**config.mk**
```make
export PLATFORM = asap7
export DESIGN_NAME = tone_meas
export DESIGN_NICKNAME = d
export VERILOG_FILES = /design/src/rtl/tone_meas.sv
export SDC_FILE = /design/constraint.sdc
export NUM_CORES = 1
export LEC_CHECK = 0
export ABC_AREA = 1
export ABC_CLOCK_PERIOD_IN_PS = 185
export BUFFER_PORTS_ARGS = -buffer_cell BUFx3_ASAP7_75t_R
export CORE_MARGIN = 0.75
export CORE_UTILIZATION = 53
export CORNER = BC
export DETAILED_ROUTE_END_ITERATION = 6
export GPL_TIMING_DRIVEN = 0
export PLACE_DENSITY = 0.73
export SYNTH_ARGS = -nofsm -noshare
export SYNTH_HDL_FRONTEND = slang
export SYNTH_SLANG_ARGS = --single-unit
```
**constraint.sdc**
```tcl
# times in ps, capacitances in fF
create_clock -name clk -period 185 [get_ports clk]
set_clock_uncertainty 5 [all_clocks]
set_input_delay 37 -clock clk [delete_from_list [all_inputs] [get_ports clk]]
set_output_delay 37 -clock clk [all_outputs]
set_load 10 [all_outputs]
```
**src/rtl/tone_meas.sv**
```systemverilog
// Tone half-period meter: measures the spacing of edges on an asynchronous square wave
// and reports it as a divider value, with lock and loss-of-signal indications.

module tone_meas_chk #(
    parameter int WIDTH_COUNTER = 10
) (
    input logic                     clk,
    input logic                     rst,
    input logic                     sample_stb,
    input logic                     locked,
    input logic                     timeout,
    input logic [WIDTH_COUNTER-1:0] div_out
);

    stb_excludes_timeout: assert property (@(posedge clk) disable iff (rst)
        sample_stb |-> !timeout);

    locked_excludes_timeout: assert property (@(posedge clk) disable iff (rst)
        locked |-> !timeout);

    sample_nonzero: assert property (@(posedge clk) disable iff (rst)
        sample_stb |-> (div_out != '0));

endmodule

module tone_meas #(
    parameter int WIDTH_COUNTER = 10,
    parameter int STABLE_COUNT  = 3
) (
    input  logic                     clk,
    input  logic                     rst,
    input  logic                     tone_in,
    output logic [WIDTH_COUNTER-1:0] div_out,
    output logic                     sample_stb,
    output logic                     locked,
    output logic                     timeout
);

    localparam int MATCH_W = $clog2(STABLE_COUNT + 1);
    localparam logic [WIDTH_COUNTER-1:0] CNT_MAX   = {WIDTH_COUNTER{1'b1}};
    localparam logic [WIDTH_COUNTER-1:0] CNT_ONE   = WIDTH_COUNTER'(1);
    localparam logic [MATCH_W-1:0]       MATCH_MAX = MATCH_W'(STABLE_COUNT);
    localparam logic [MATCH_W-1:0]       MATCH_ONE = MATCH_W'(1);
    localparam logic [MATCH_W-1:0]       MATCH_ZRO = MATCH_W'(0);

    typedef enum logic [1:0] {
        ST_SEARCH = 2'b00,
        ST_TRACK  = 2'b01,
        ST_LOCKED = 2'b10
    } state_t;

    logic                     sync1_r;
    logic                     sync2_r;
    logic                     prev_r;
    logic                     edge_s;
    logic                     sat_s;
    logic [WIDTH_COUNTER-1:0] cnt_r;
    logic [MATCH_W-1:0]       match_r;
    logic [MATCH_W-1:0]       match_upd_s;
    logic [MATCH_W-1:0]       match_nxt_s;
    state_t                   state_r;
    state_t                   state_nxt_s;
    logic [WIDTH_COUNTER-1:0] div_r;
    logic [WIDTH_COUNTER-1:0] div_nxt_s;
    logic                     stb_r;
    logic                     stb_nxt_s;
    logic                     locked_r;
    logic                     locked_nxt_s;
    logic                     timeout_r;
    logic                     timeout_nxt_s;

    assign edge_s = sync2_r ^ prev_r;
    assign sat_s  = (cnt_r == CNT_MAX);

    // Synchronizer pair plus previous-level register for edge detection
    always_ff @(posedge clk or posedge rst) begin
        if (rst) begin
            sync1_r <= 1'b0;
            sync2_r <= 1'b0;
            prev_r  <= 1'b0;
        end else begin
            sync1_r <= tone_in;
            sync2_r <= sync1_r;
            prev_r  <= sync2_r;
        end
    end

    // Half-period counter: restarts at 1 on every edge, saturates instead of wrapping
    always_ff @(posedge clk or posedge rst) begin
        if (rst) begin
            cnt_r <= '0;
        end else if (edge_s) begin
            cnt_r <= CNT_ONE;
        end else if (!sat_s) begin
            cnt_r <= cnt_r + CNT_ONE;
        end else begin
            cnt_r <= cnt_r;
        end
    end

    // Match count a sample would produce; zero marks the first sample after SEARCH
    always_comb begin
        match_upd_s = MATCH_ONE;
        if (match_r == MATCH_ZRO) begin
            match_upd_s = MATCH_ONE;
        end else if (cnt_r == div_r) begin
            if (match_r >= MATCH_MAX) begin
                match_upd_s = MATCH_MAX;
            end else begin
                match_upd_s = match_r + MATCH_ONE;
            end
        end else begin
            match_upd_s = MATCH_ONE;
        end
    end

    // State register
    always_ff @(posedge clk or posedge rst) begin
        if (rst) begin
            state_r <= ST_SEARCH;
        end else begin
            state_r <= state_nxt_s;
        end
    end

    // Next-state logic; an edge coinciding with saturation is still a sample
    always_comb begin
        state_nxt_s = state_r;
        case (state_r)
            ST_SEARCH: begin
                if (edge_s) begin
                    state_nxt_s = ST_TRACK;
                end else begin
                    state_nxt_s = ST_SEARCH;
                end
            end
            ST_TRACK, ST_LOCKED: begin
                if (edge_s) begin
                    if (match_upd_s >= MATCH_MAX) begin
                        state_nxt_s = ST_LOCKED;
                    end else begin
                        state_nxt_s = ST_TRACK;
                    end
                end else if (sat_s) begin
                    state_nxt_s = ST_SEARCH;
                end else begin
                    state_nxt_s = state_r;
                end
            end
            default: begin
                state_nxt_s = ST_SEARCH;
            end
        endcase
    end

    // Output/datapath next values, registered below
    always_comb begin
        div_nxt_s     = div_r;
        stb_nxt_s     = 1'b0;
        match_nxt_s   = match_r;
        timeout_nxt_s = timeout_r;
        case (state_r)
            ST_SEARCH: begin
                if (edge_s) begin
                    timeout_nxt_s = 1'b0;
                end else begin
                    timeout_nxt_s = timeout_r;
                end
            end
            ST_TRACK, ST_LOCKED: begin
                if (edge_s) begin
                    div_nxt_s   = cnt_r;
                    stb_nxt_s   = 1'b1;
                    match_nxt_s = match_upd_s;
                end else if (sat_s) begin
                    timeout_nxt_s = 1'b1;
                    match_nxt_s   = MATCH_ZRO;
                end else begin
                    match_nxt_s = match_r;
                end
            end
            default: begin
                match_nxt_s = MATCH_ZRO;
            end
        endcase
        locked_nxt_s = (state_nxt_s == ST_LOCKED);
    end

    // Registered outputs and match counter
    always_ff @(posedge clk or posedge rst) begin
        if (rst) begin
            div_r     <= '0;
            stb_r     <= 1'b0;
            locked_r  <= 1'b0;
            timeout_r <= 1'b0;
            match_r   <= MATCH_ZRO;
        end else begin
            div_r     <= div_nxt_s;
            stb_r     <= stb_nxt_s;
            locked_r  <= locked_nxt_s;
            timeout_r <= timeout_nxt_s;
            match_r   <= match_nxt_s;
        end
    end

    assign div_out    = div_r;
    assign sample_stb = stb_r;
    assign locked     = locked_r;
    assign timeout    = timeout_r;

    tone_meas_chk #(
        .WIDTH_COUNTER(WIDTH_COUNTER)
    ) u_chk (
        .clk       (clk),
        .rst       (rst),
        .sample_stb(stb_r),
        .locked    (locked_r),
        .timeout   (timeout_r),
        .div_out   (div_r)
    );

endmodule

```
==> impl_metrics.py, run 1 <==
metrics = {
    "floorplanning": {
        "chipWidth_um": 8.06,
        "pin_count": 16,
        "dieHeight_um": 8.06,
        "core.rowCount": 24,
        "initial_core_util_pct": 53.9,
        "coreArea_um2": 42.3,
        "dieArea_um2": 64.9,
    },
    "worst_setup_path": {
        "cp_cell_sequence": "BUFx3 > XOR2x2 > NOR2x1 > NAND2x1 > NOR2x1 > NAND3x1 > AOI21x1 > OAI21x1",
        "worst_path_max_delay_cell": "DFFASRHQNx1",
        "worstPathRequired_ps": 203,
        "reg2reg_depth": 8,
        "setup.worst_path.start_class": "flop",
        "crit_arrival_ps": 203,
        "critical_path.max_stage_delay_ps": 52,
        "rrSetupSlack_ps": -0.3,
        "crit_fanout": 2,
        "critPathKind": "flop to flop",
        "r2r_start": "cnt_r[0]$_DFFE_PP0P_",
        "cp-end-kind": "flop",
        "rr_endpoint": "state_r[0]$_DFF_PP0_",
        "critPathBufInv": 1,
        "cpLargestDelayFamily": "flip-flops",
        "crit_top_cell": "NOR2x1",
    },
    "pwr": {
        "total_leakage_power_uw": 0.0146,
        "power_density_mw_per_mm2": 31700,
        "total_power_uw": 923,
        "ir_worst_vdd_mv": 5.59,
    },
    "placement": {
        "portBuffers": 15,
        "dp.cells": 239,
        "place.gp.congestion": 0.498,
        "dp_hpwl_um": 254,
        "preCtsSetupSlack_ps": -8.88,
        "place_area_um2": 26.7,
    },
    "route": {
        "vias": 1408,
        "wirelength_um": 349,
        "wl_per_cell_um": 1.33,
        "dr_wl_m4_um": 21,
        "drc": 0,
        "first_pass_iters": 2,
        "wl_m2_um": 131,
        "first_iter_violations": 10,
        "route.m3.wl_um": 184,
        "ant_nets": 0,
        "viasPerCell": 5.35,
    },
    "grt": {
        "grt_pass1_wl_um": 594,
        "grtUsageTotal_pct": 7.27,
        "overflow": 0,
        "grt_max_degree": 30,
        "grt_pass1_vias": 1378,
    },
    "logic_synthesis": {
        "synth_top_area_share_pct": 48.2,
        "syn_area_um2": 22.8,
        "yosys_warnings": 1,
        "ys_seq_area_share_pct": 48.2,
        "synth_most_common_cell": "DFFASRHQNx1",
        "synthTopCellsByArea": "DFFASRHQNx1 48%, AO21x1 5.8%, NOR2x1 5.8%, XOR2x2 5.6%, XNOR2x2 4.9%",
        "synthTopCellsByCount": "29 x DFFASRHQNx1, 24 x INVx1, 15 x AO21x1, 15 x NOR2x1, 10 x NAND2x1",
        "synthFlopType": "DFFASRHQNx1",
        "synth_cell_types": 31,
        "synthCells": 148,
        "synth-async-reset-ratio_pct": 100,
        "yosysTopAreaCell": "DFFASRHQNx1",
        "yosys_register_bits": 29,
        "syn_avg_cell_area_um2": 0.154,
    },
    "clocking": {
        "htree_levels": 2,
        "clk_pin_slew_ps": 21,
        "cts_buffer_depth": 2,
        "clock_latency_ps": 36,
        "cts.sinks": 29,
        "cts_inserted_buffers": 5,
        "cts_tree": "built",
        "root_buffer": "BUFx2",
    },
    "cells_and_area": {
        "layout-drive-gt1-share_pct": 34.9,
        "layout.nets": 217,
        "antenna_cells": 0,
        "fillerInstances": 212,
        "synthToLayoutAreaGrowth_pct": 27.7,
        "final-instance-count-excl-fill": 263,
        "final_util_pct": 68.8,
        "fin_area_um2": 29.1,
    },
    "timing": {
        "timing.final.ws_setup_ps": -0.327,
        "maxSlewViolCount": 0,
        "rsz0062_at_grt": "yes",
        "worst_slew_pin_slew_ps": 175,
        "min_period_ps": 185,
        "finalSetupViolCount": 1,
        "maxSlewHeadroom_pct": 45.4,
        "hold_viol_final": 0,
        "period_share_pct": 100,
        "fmax_mhz": 5400,
    },
    "worst_hold_path": {
        "hold_path_class": "input pin to flop",
        "worstHoldEndpoint": "sync1_r$_DFF_PP0_",
        "min_from": "tone_in",
        "whs_path_depth": 2,
    },
    "run_status": {
        "status": "finished, violations left",
        "failed_checks": "setup timing",
    },
    "run": {
        "drv_cap": 0,
    },
}
## per-layer routing
layer	global-route usage, %	part of all wire [%]	up-vias
M2	14.6	38	782
M3	15.1	53	55
M4	2.33	6.0	13
M6	0	0	0
M1	-	-	558
M7	0	0	-
M5	3.39	3.2	0
## report_power, final
group,switching (uW),total [uW],internal [uW]
logic,269,461,192
clock network,81.0,202,121
registers,35.2,261,225
total,386,923,538
## cell type report
| class | count | area (um^2) | share of cell area (%) |
|---|---|---|---|
| buffer | 2 | 0.190 | 0.651 |
| clock buffer | 8 | 0.948 | 3.25 |
| inverter | 28 | 1.34 | 4.60 |
| multi-input combinational | 88 | 10.2 | 35.1 |
| sequential | 29 | 11.0 | 37.7 |
| tap | 48 | 1.40 | 4.80 |
| tie | 29 | 1.27 | 4.35 |
| timing repair buffer | 31 | 2.76 | 9.46 |
## worst max path at each step
stage          cells after the start                   end                  from
6_report                           8  state_r[0]$_DFF_PP0_  cnt_r[0]$_DFFE_PP0P_
5_1_grt                            8  state_r[0]$_DFF_PP0_  cnt_r[1]$_DFFE_PP0P_
4_1_cts                            8  state_r[0]$_DFF_PP0_  cnt_r[1]$_DFFE_PP0P_
3_5_place_dp                       6  cnt_r[7]$_DFFE_PP0P_  cnt_r[1]$_DFFE_PP0P_
3_3_place_gp                       6  cnt_r[7]$_DFFE_PP0P_  cnt_r[1]$_DFFE_PP0P_
2_1_floorplan                      6  cnt_r[7]$_DFFE_PP0P_  cnt_r[1]$_DFFE_PP0P_
## through the flow
| stage | hold WS [ps] | setup TNS [ps] |
|---|---|---|
| detailed placement | 27.5 | -8.88 |
| global route | 1.16 | -7.98 |
| floorplan | 22.0 | 0 |
| finish | 3.74 | -0.327 |
| CTS | 2.53 | -0.992 |
| global placement | 26.8 | -6.56 |
## worst register-to-register path, stage delays in order (launching register included)
cell and delay, ps:
DFFASRHQNx1 52, BUFx3 20, XOR2x2 24, NOR2x1 9, NAND2x1 10, NOR2x1 13, NAND3x1 18, AOI21x1 11
OAI21x1 10
## placed cells by master (no fill, tap or decap), drive strengths merged, types with 2 or more instances in the layout
| cell | instances |
|---|---|
| XNOR2 | 7 |
| NOR3 | 2 |
| OR3 | 2 |
| NAND2 | 10 |
| AND2 | 3 |
| OA21 | 3 |
| NOR2 | 19 |
| OAI21 | 5 |
| INV | 28 |
| XOR2 | 8 |
| AND3 | 2 |
| DFFASRHQN | 29 |
| BUF | 41 |
| NAND3 | 3 |
| AO21 | 15 |
| TIEHI | 29 |
| AOI21 | 4 |
## what timing repair did
| item | in CTS | in global routing |
|---|---|---|
| hold buffers | 1 | 0 |
| resized for setup | 0 | 0 |
| hold endpoints to repair | 1 | 0 |
| pin swaps | 3 | 3 |
| setup endpoints to repair | 3 | 7 |
| setup buffers | 6 | 9 |
## cells by family after synthesis
logic type / Yosys count / synth area share, %
AOI/OAI and AO/OA: 31 / 14.1
DFF: 29 / 48.2
and+or+nand+nor: 42 / 20.2
buffers and inverters: 30 / 6.71
xor gates and xnor gates: 15 / 10.5
other: 1 / 0.192
Power figures use the tool's default switching activity.
==> run 2, diff against run 1 <==
Settings changed: BUFFER_PORTS_ARGS -buffer_cell BUFx3_ASAP7_75t_R to default, CORE_UTILIZATION 53 to 56, DONT_BUFFER_PORTS from default to 1.
==> run 2 against run 1 <==
The run still ends with setup timing unresolved. Cell area is 6.6% lower. Setup slack gained 0.11 ps. Non-clock buffer count fell by 21. Die area decreased by 4.4%. Final cell count is 8.7% lower. Critical path type unchanged. Largest cell class unchanged.
==> impl_metrics.py, run 2 (synthesized netlist as in run 1, its figures left out) <==
metrics = {
    "run_status": {
        "status": "finished, violations left",
        "failed_checks": "setup timing",
    },
    "worst_setup_path": {
        "worst_path_max_delay_cell": "DFFASRHQNx1",
        "rrSetupSlack_ps": -0.2,
        "cp_cell_sequence": "BUFx3 > XOR2x2 > NOR2x1 > NAND2x1 > NOR2x1 > NAND3x1 > AOI21x1 > OAI21x1",
        "crit_arrival_ps": 203,
        "cp-end-kind": "flop",
        "crit_top_cell": "NOR2x1",
        "setup.worst_path.start_class": "flop",
        "critPathKind": "flop to flop",
        "crit_fanout": 3,
        "worstPathRequired_ps": 203,
        "critical_path.max_stage_delay_ps": 52,
    },
    "timing": {
        "fmax_mhz": 5400,
        "rsz0062_at_grt": "yes",
        "finalSetupViolCount": 1,
        "min_period_ps": 185,
        "maxSlewHeadroom_pct": 44.4,
        "hold_viol_final": 0,
        "maxSlewViolCount": 0,
        "worst_slew_pin_slew_ps": 178,
        "period_share_pct": 100,
        "timing.final.ws_setup_ps": -0.221,
    },
    "floorplanning": {
        "core.rowCount": 23,
        "chipWidth_um": 7.88,
        "dieArea_um2": 62.1,
        "coreArea_um2": 39.6,
        "pin_count": 16,
        "dieHeight_um": 7.88,
        "initial_core_util_pct": 57.6,
    },
    "cells_and_area": {
        "final-instance-count-excl-fill": 240,
        "synthToLayoutAreaGrowth_pct": 19.4,
        "layout.nets": 196,
        "layout-drive-gt1-share_pct": 27.8,
        "final_cell_mix": "29 x DFFASRHQNx1, 29 x TIEHIx1, 24 x INVx1",
        "antenna_cells": 0,
        "fin_area_um2": 27.2,
    },
    "clocking": {
        "htree_levels": 2,
        "clock_latency_ps": 37,
        "cts.sinks": 29,
        "root_buffer": "BUFx2",
        "cts_buffer_depth": 2,
        "clk_pin_slew_ps": 21,
        "cts_tree": "built",
        "cts_inserted_buffers": 5,
    },
    "placement": {
        "portBuffers": 0,
        "dp_hpwl_um": 252,
        "place_area_um2": 25.4,
        "dp.cells": 222,
        "place.gp.congestion": 0.505,
    },
    "route": {
        "wirelength_um": 340,
        "first_iter_violations": 19,
        "first_pass_iters": 2,
        "drc": 0,
        "route.m3.wl_um": 178,
        "viasPerCell": 5.55,
        "dr_wl_m4_um": 23,
        "ant_nets": 0,
        "wl_per_cell_um": 1.42,
        "vias": 1332,
        "wl_m2_um": 129,
    },
    "grt": {
        "grt_pass1_vias": 1306,
        "overflow": 0,
        "grtUsageTotal_pct": 7.99,
        "grt_max_degree": 30,
        "grt_pass1_wl_um": 593,
    },
    "pwr": {
        "ir_worst_vdd_mv": 11.3,
        "total_leakage_power_uw": 0.0128,
        "power_density_mw_per_mm2": 31700,
    },
    "worst_hold_path": {
        "hold_path_class": "input pin to flop",
    },
    "run": {
        "drv_cap": 0,
    },
}
run 2: area by class of cell:
type | instances | area [um^2]
tie cells | 29 | 1.27
multi-input cells | 88 | 10.2
fillers | 202 | 12.3
well taps | 46 | 1.34
flip-flops and latches | 29 | 11.0
repair buffers | 10 | 0.904
clock buffers | 8 | 0.948
plain buffers | 2 | 0.190
inverters | 28 | 1.34
run 2: path summary, 6_finish.rpt:
check / start / to / cells past startpoint
min in group asynchronous: rst / sync1_r$_DFF_PP0_ / 1
setup reg to reg: cnt_r[0]$_DFFE_PP0P_ / state_r[0]$_DFF_PP0_ / 8
max in group asynchronous: rst / div_out[1]$_DFFE_PP0P_ / 1
setup / recovery: cnt_r[0]$_DFFE_PP0P_ / state_r[0]$_DFF_PP0_ / 8
hold reg to reg: sync1_r$_DFF_PP0_ / sync2_r$_DFF_PP0_ / 1
hold / removal: tone_in / sync1_r$_DFF_PP0_ / 2
run 2: critical path: cells and delay by family (launching register included):
| family | cells | cell delay, ps |
|---|---|---|
| compound gates | 2 | 20 |
| flops | 1 | 52 |
| xor+xnor | 1 | 24 |
| buf+inv | 1 | 21 |
| simple gates | 4 | 49 |
run 2: where the power goes:
part / leakage (uW) / switching, uW / internal [uW]
sequential: 0.00309 / 35.5 / 225
combinational: 0.00893 / 256 / 142
clock: 0.000750 / 82.2 / 121
total: 0.0128 / 374 / 488
run 2: layer usage:
metal  track usage, %  share of wire (%)  vias to the layer above
M7                  0                  0                        -
M6                  0                  0                        0
M5               2.36                2.6                        0
M4               3.36                6.8                       11
M3               16.0                 52                       43
M2               17.6                 38                      762
M1                  -                  -                      516
run 2: repair_timing:
action / CTS / global route
setup endpoints to repair: 3 / 2
gates resized for setup: 0 / 0
setup buffers: 6 / 2
pin swaps: 0 / 1
hold buffers: 2 / 0
hold endpoints to repair: 1 / 0
run 2: per-stage QoR:
stage	hold slack [ps]	setup TNS (ps)	total power [uW]	setup WS, ps	utilization, %
2_1_floorplan	22.0	0	615	1.27	-
3_3_place_gp	22.1	-5.88	638	-5.88	64.1
3_5_place_dp	22.1	-8.01	643	-8.01	64.1
4_1_cts	2.98	-0.0299	864	-0.0299	68.2
5_1_grt	0.619	-4.72	893	-4.41	68.8
6_report	3.62	-0.221	862	-0.221	68.8
==> run 3, diff against run 2 <==
--- a/config.mk
+++ b/config.mk
@@ -10,4 +10,5 @@
 export CORE_MARGIN = 0.75
-export CORE_UTILIZATION = 56
+export CORE_UTILIZATION = 50
 export CORNER = BC
+export CTS_BUF_LIST = BUFx8_ASAP7_75t_R
 export DETAILED_ROUTE_END_ITERATION = 6
@@ -15,3 +16,3 @@
 export GPL_TIMING_DRIVEN = 0
-export PLACE_DENSITY = 0.73
+export PLACE_DENSITY = 0.66
 export SYNTH_ARGS = -nofsm -noshare
==> constraint.sdc (replaced) <==
# times in ps, capacitances in fF
create_clock -name clk -period 185 [get_ports clk]
set_clock_uncertainty 5 [all_clocks]
set_input_delay 55.5 -clock clk [delete_from_list [all_inputs] [get_ports clk]]
set_output_delay 55.5 -clock clk [all_outputs]
set_load 10 [all_outputs]
==> run 3 against run 2 <==
The run now ends clean. Register-to-register slack better by 4 ps. Critical path depth is 7 lower. Sequential share of layout area is 0.49 points lower. Clock-buffer cell count is 1 lower. Flip-flop and latch count stayed put. Clock power is 27% higher. Total power is 6.3% higher. Critical endpoint is now div_out[5].
==> impl_metrics.py, run 3 (synthesized netlist as in run 1, its figures left out) <==
metrics = {
    "clocking": {
        "htree_levels": 2,
        "hold_buffers": 0,
        "cts_tree": "built",
        "cts_inserted_buffers": 5,
        "clk_pin_slew_ps": 10,
        "cts_buffer_depth": 2,
        "clock_latency_ps": 35,
        "cts.sinks": 29,
        "root_buffer": "BUFx8",
    },
    "worst_setup_path": {
        "reg2reg_depth": 8,
        "critical_path.max_stage_delay_ps": 48,
        "crit_arrival_ps": 121,
        "worst_path_max_delay_cell": "DFFASRHQNx1",
        "rr_endpoint": "state_r[0]$_DFF_PP0_",
        "setup.worst_path.start_class": "flop",
        "cpLargestDelayFamily": "flip-flops",
        "critPathKind": "flop to output port",
        "r2r_start": "cnt_r[0]$_DFFE_PP0P_",
        "crit_fanout": 3,
        "rrSetupSlack_ps": 4,
        "critPathBufInv": 1,
        "cp_cell_sequence": "INVx1",
        "worstPathRequired_ps": 125,
        "path_depth": 1,
        "cp-end-kind": "output port",
    },
    "timing": {
        "hold_viol_final": 0,
        "finalSetupViolCount": 0,
        "maxSlewViolCount": 0,
        "min_period_ps": 182,
        "fin_setup_tns_ps": 0,
        "rsz0062_at_grt": "yes",
        "fmax_mhz": 5500,
        "maxSlewHeadroom_pct": 44.3,
        "worst_slew_pin_slew_ps": 178,
        "period_share_pct": 98.2,
    },
    "placement": {
        "dp_hpwl_um": 261,
        "place.gp.congestion": 0.536,
        "portBuffers": 0,
    },
    "floorplanning": {
        "dieHeight_um": 8.25,
        "initial_core_util_pct": 52.6,
        "core.rowCount": 24,
        "chipWidth_um": 8.25,
        "coreArea_um2": 43.4,
        "pin_count": 16,
        "dieArea_um2": 68.1,
    },
    "cells_and_area": {
        "antenna_cells": 0,
        "layout-drive-gt1-share_pct": 30.2,
        "register_area_um2": 11.0,
        "final_cell_mix": "29 x DFFASRHQNx1, 29 x TIEHIx1, 18 x INVx1",
        "multiInputGateArea_um2": 10.2,
        "synthToLayoutAreaGrowth_pct": 20.8,
        "fillerInstances": 218,
        "final_util_pct": 63.5,
        "layout.nets": 194,
    },
    "route": {
        "wirelength_um": 352,
        "viasPerCell": 5.61,
        "first_pass_iters": 2,
        "vias": 1346,
        "drc": 0,
        "first_iter_violations": 19,
        "wl_per_cell_um": 1.47,
        "ant_nets": 0,
    },
    "pwr": {
        "total_leakage_power_uw": 0.0133,
        "power_density_mw_per_mm2": 33200,
        "ir_worst_vdd_mv": 7.41,
    },
    "worst_hold_path": {
        "whs_path_depth": 0,
        "hold_path_class": "input pin to flop",
        "worstHoldEndpoint": "sync1_r$_DFF_PP0_",
        "min_from": "tone_in",
    },
    "run_status": {
        "status": "completed",
    },
    "grt": {
        "grt_pass1_wl_um": 597,
        "overflow": 0,
        "grtUsageTotal_pct": 7.14,
        "grt_pass1_vias": 1295,
        "grt_max_degree": 30,
    },
    "run": {
        "drv_cap": 0,
    },
}
==> run 3: cell types whose count changed in the layout (fill, tap and decap cells not counted), sizes merged <==
cell	delta
INV	+1
BUF	-3
==> run 3: what timing repair did <==
action	CTS	global route
setup buffers	4	4
endpoints found under the setup margin	2	17
resized for setup	1	5
pin swaps	0	2
==> run 3: worst max-delay path by stage <==
| stage | start | end | slack, ps |
|---|---|---|---|
| after CTS | locked$_DFF_PP0_ | match_r[1]$_DFFE_PP0P_ | -3 |
| final | div_out[5]$_DFFE_PP0P_ | div_out[5] | 3 |
| after global routing | cnt_r[0]$_DFFE_PP0P_ | state_r[0]$_DFF_PP0_ | -2 |
| after floorplan | cnt_r[1]$_DFFE_PP0P_ | cnt_r[7]$_DFFE_PP0P_ | 1 |
| after detailed placement | cnt_r[1]$_DFFE_PP0P_ | cnt_r[7]$_DFFE_PP0P_ | -9 |
| after global placement | cnt_r[1]$_DFFE_PP0P_ | cnt_r[7]$_DFFE_PP0P_ | -6 |
==> run 3: metal layers <==
layer,up-vias,global-route usage (%),routed length [um]
M7,-,0,0
M6,0,0,0
M5,0,2.40,9
M4,14,2.58,25
M3,50,14.5,180
M2,769,15.4,136
M1,513,-,-
==> run 3: final cells by class <==
| type | count | area share, % |
|---|---|---|
| Tie cell | 29 | 4.60 |
| Buffer | 2 | 0.688 |
| Inverter | 28 | 5.19 |
| Tap cell | 48 | 5.08 |
| Multi-Input combinational cell | 88 | 37.1 |
| Timing Repair Buffer | 8 | 2.75 |
| Sequential cell | 29 | 39.9 |
| Clock buffer | 7 | 4.44 |
| Clock inverter | 1 | 0.212 |
==> run 3: per-stage QoR <==
step           total power (uW)  setup slack, ps  cell area [um^2]  cells  hold slack (ps)
2_1_floorplan               615             1.27              24.0    176             25.8
3_3_place_gp                639            -6.46              25.4    224             26.5
3_5_place_dp                645            -8.51              25.4    224             27.1
4_1_cts                     914            -2.60              27.1    236             3.23
5_1_grt                     946            -2.17              27.6    240             1.79
6_report                    916             3.25              27.6    240             3.06
==> run 3: report_power, final <==
group | switching [uW] | total (uW) | internal (uW)
Combinational | 257 | 394 | 137
Clock | 86.3 | 258 | 172
Sequential | 36.6 | 264 | 227
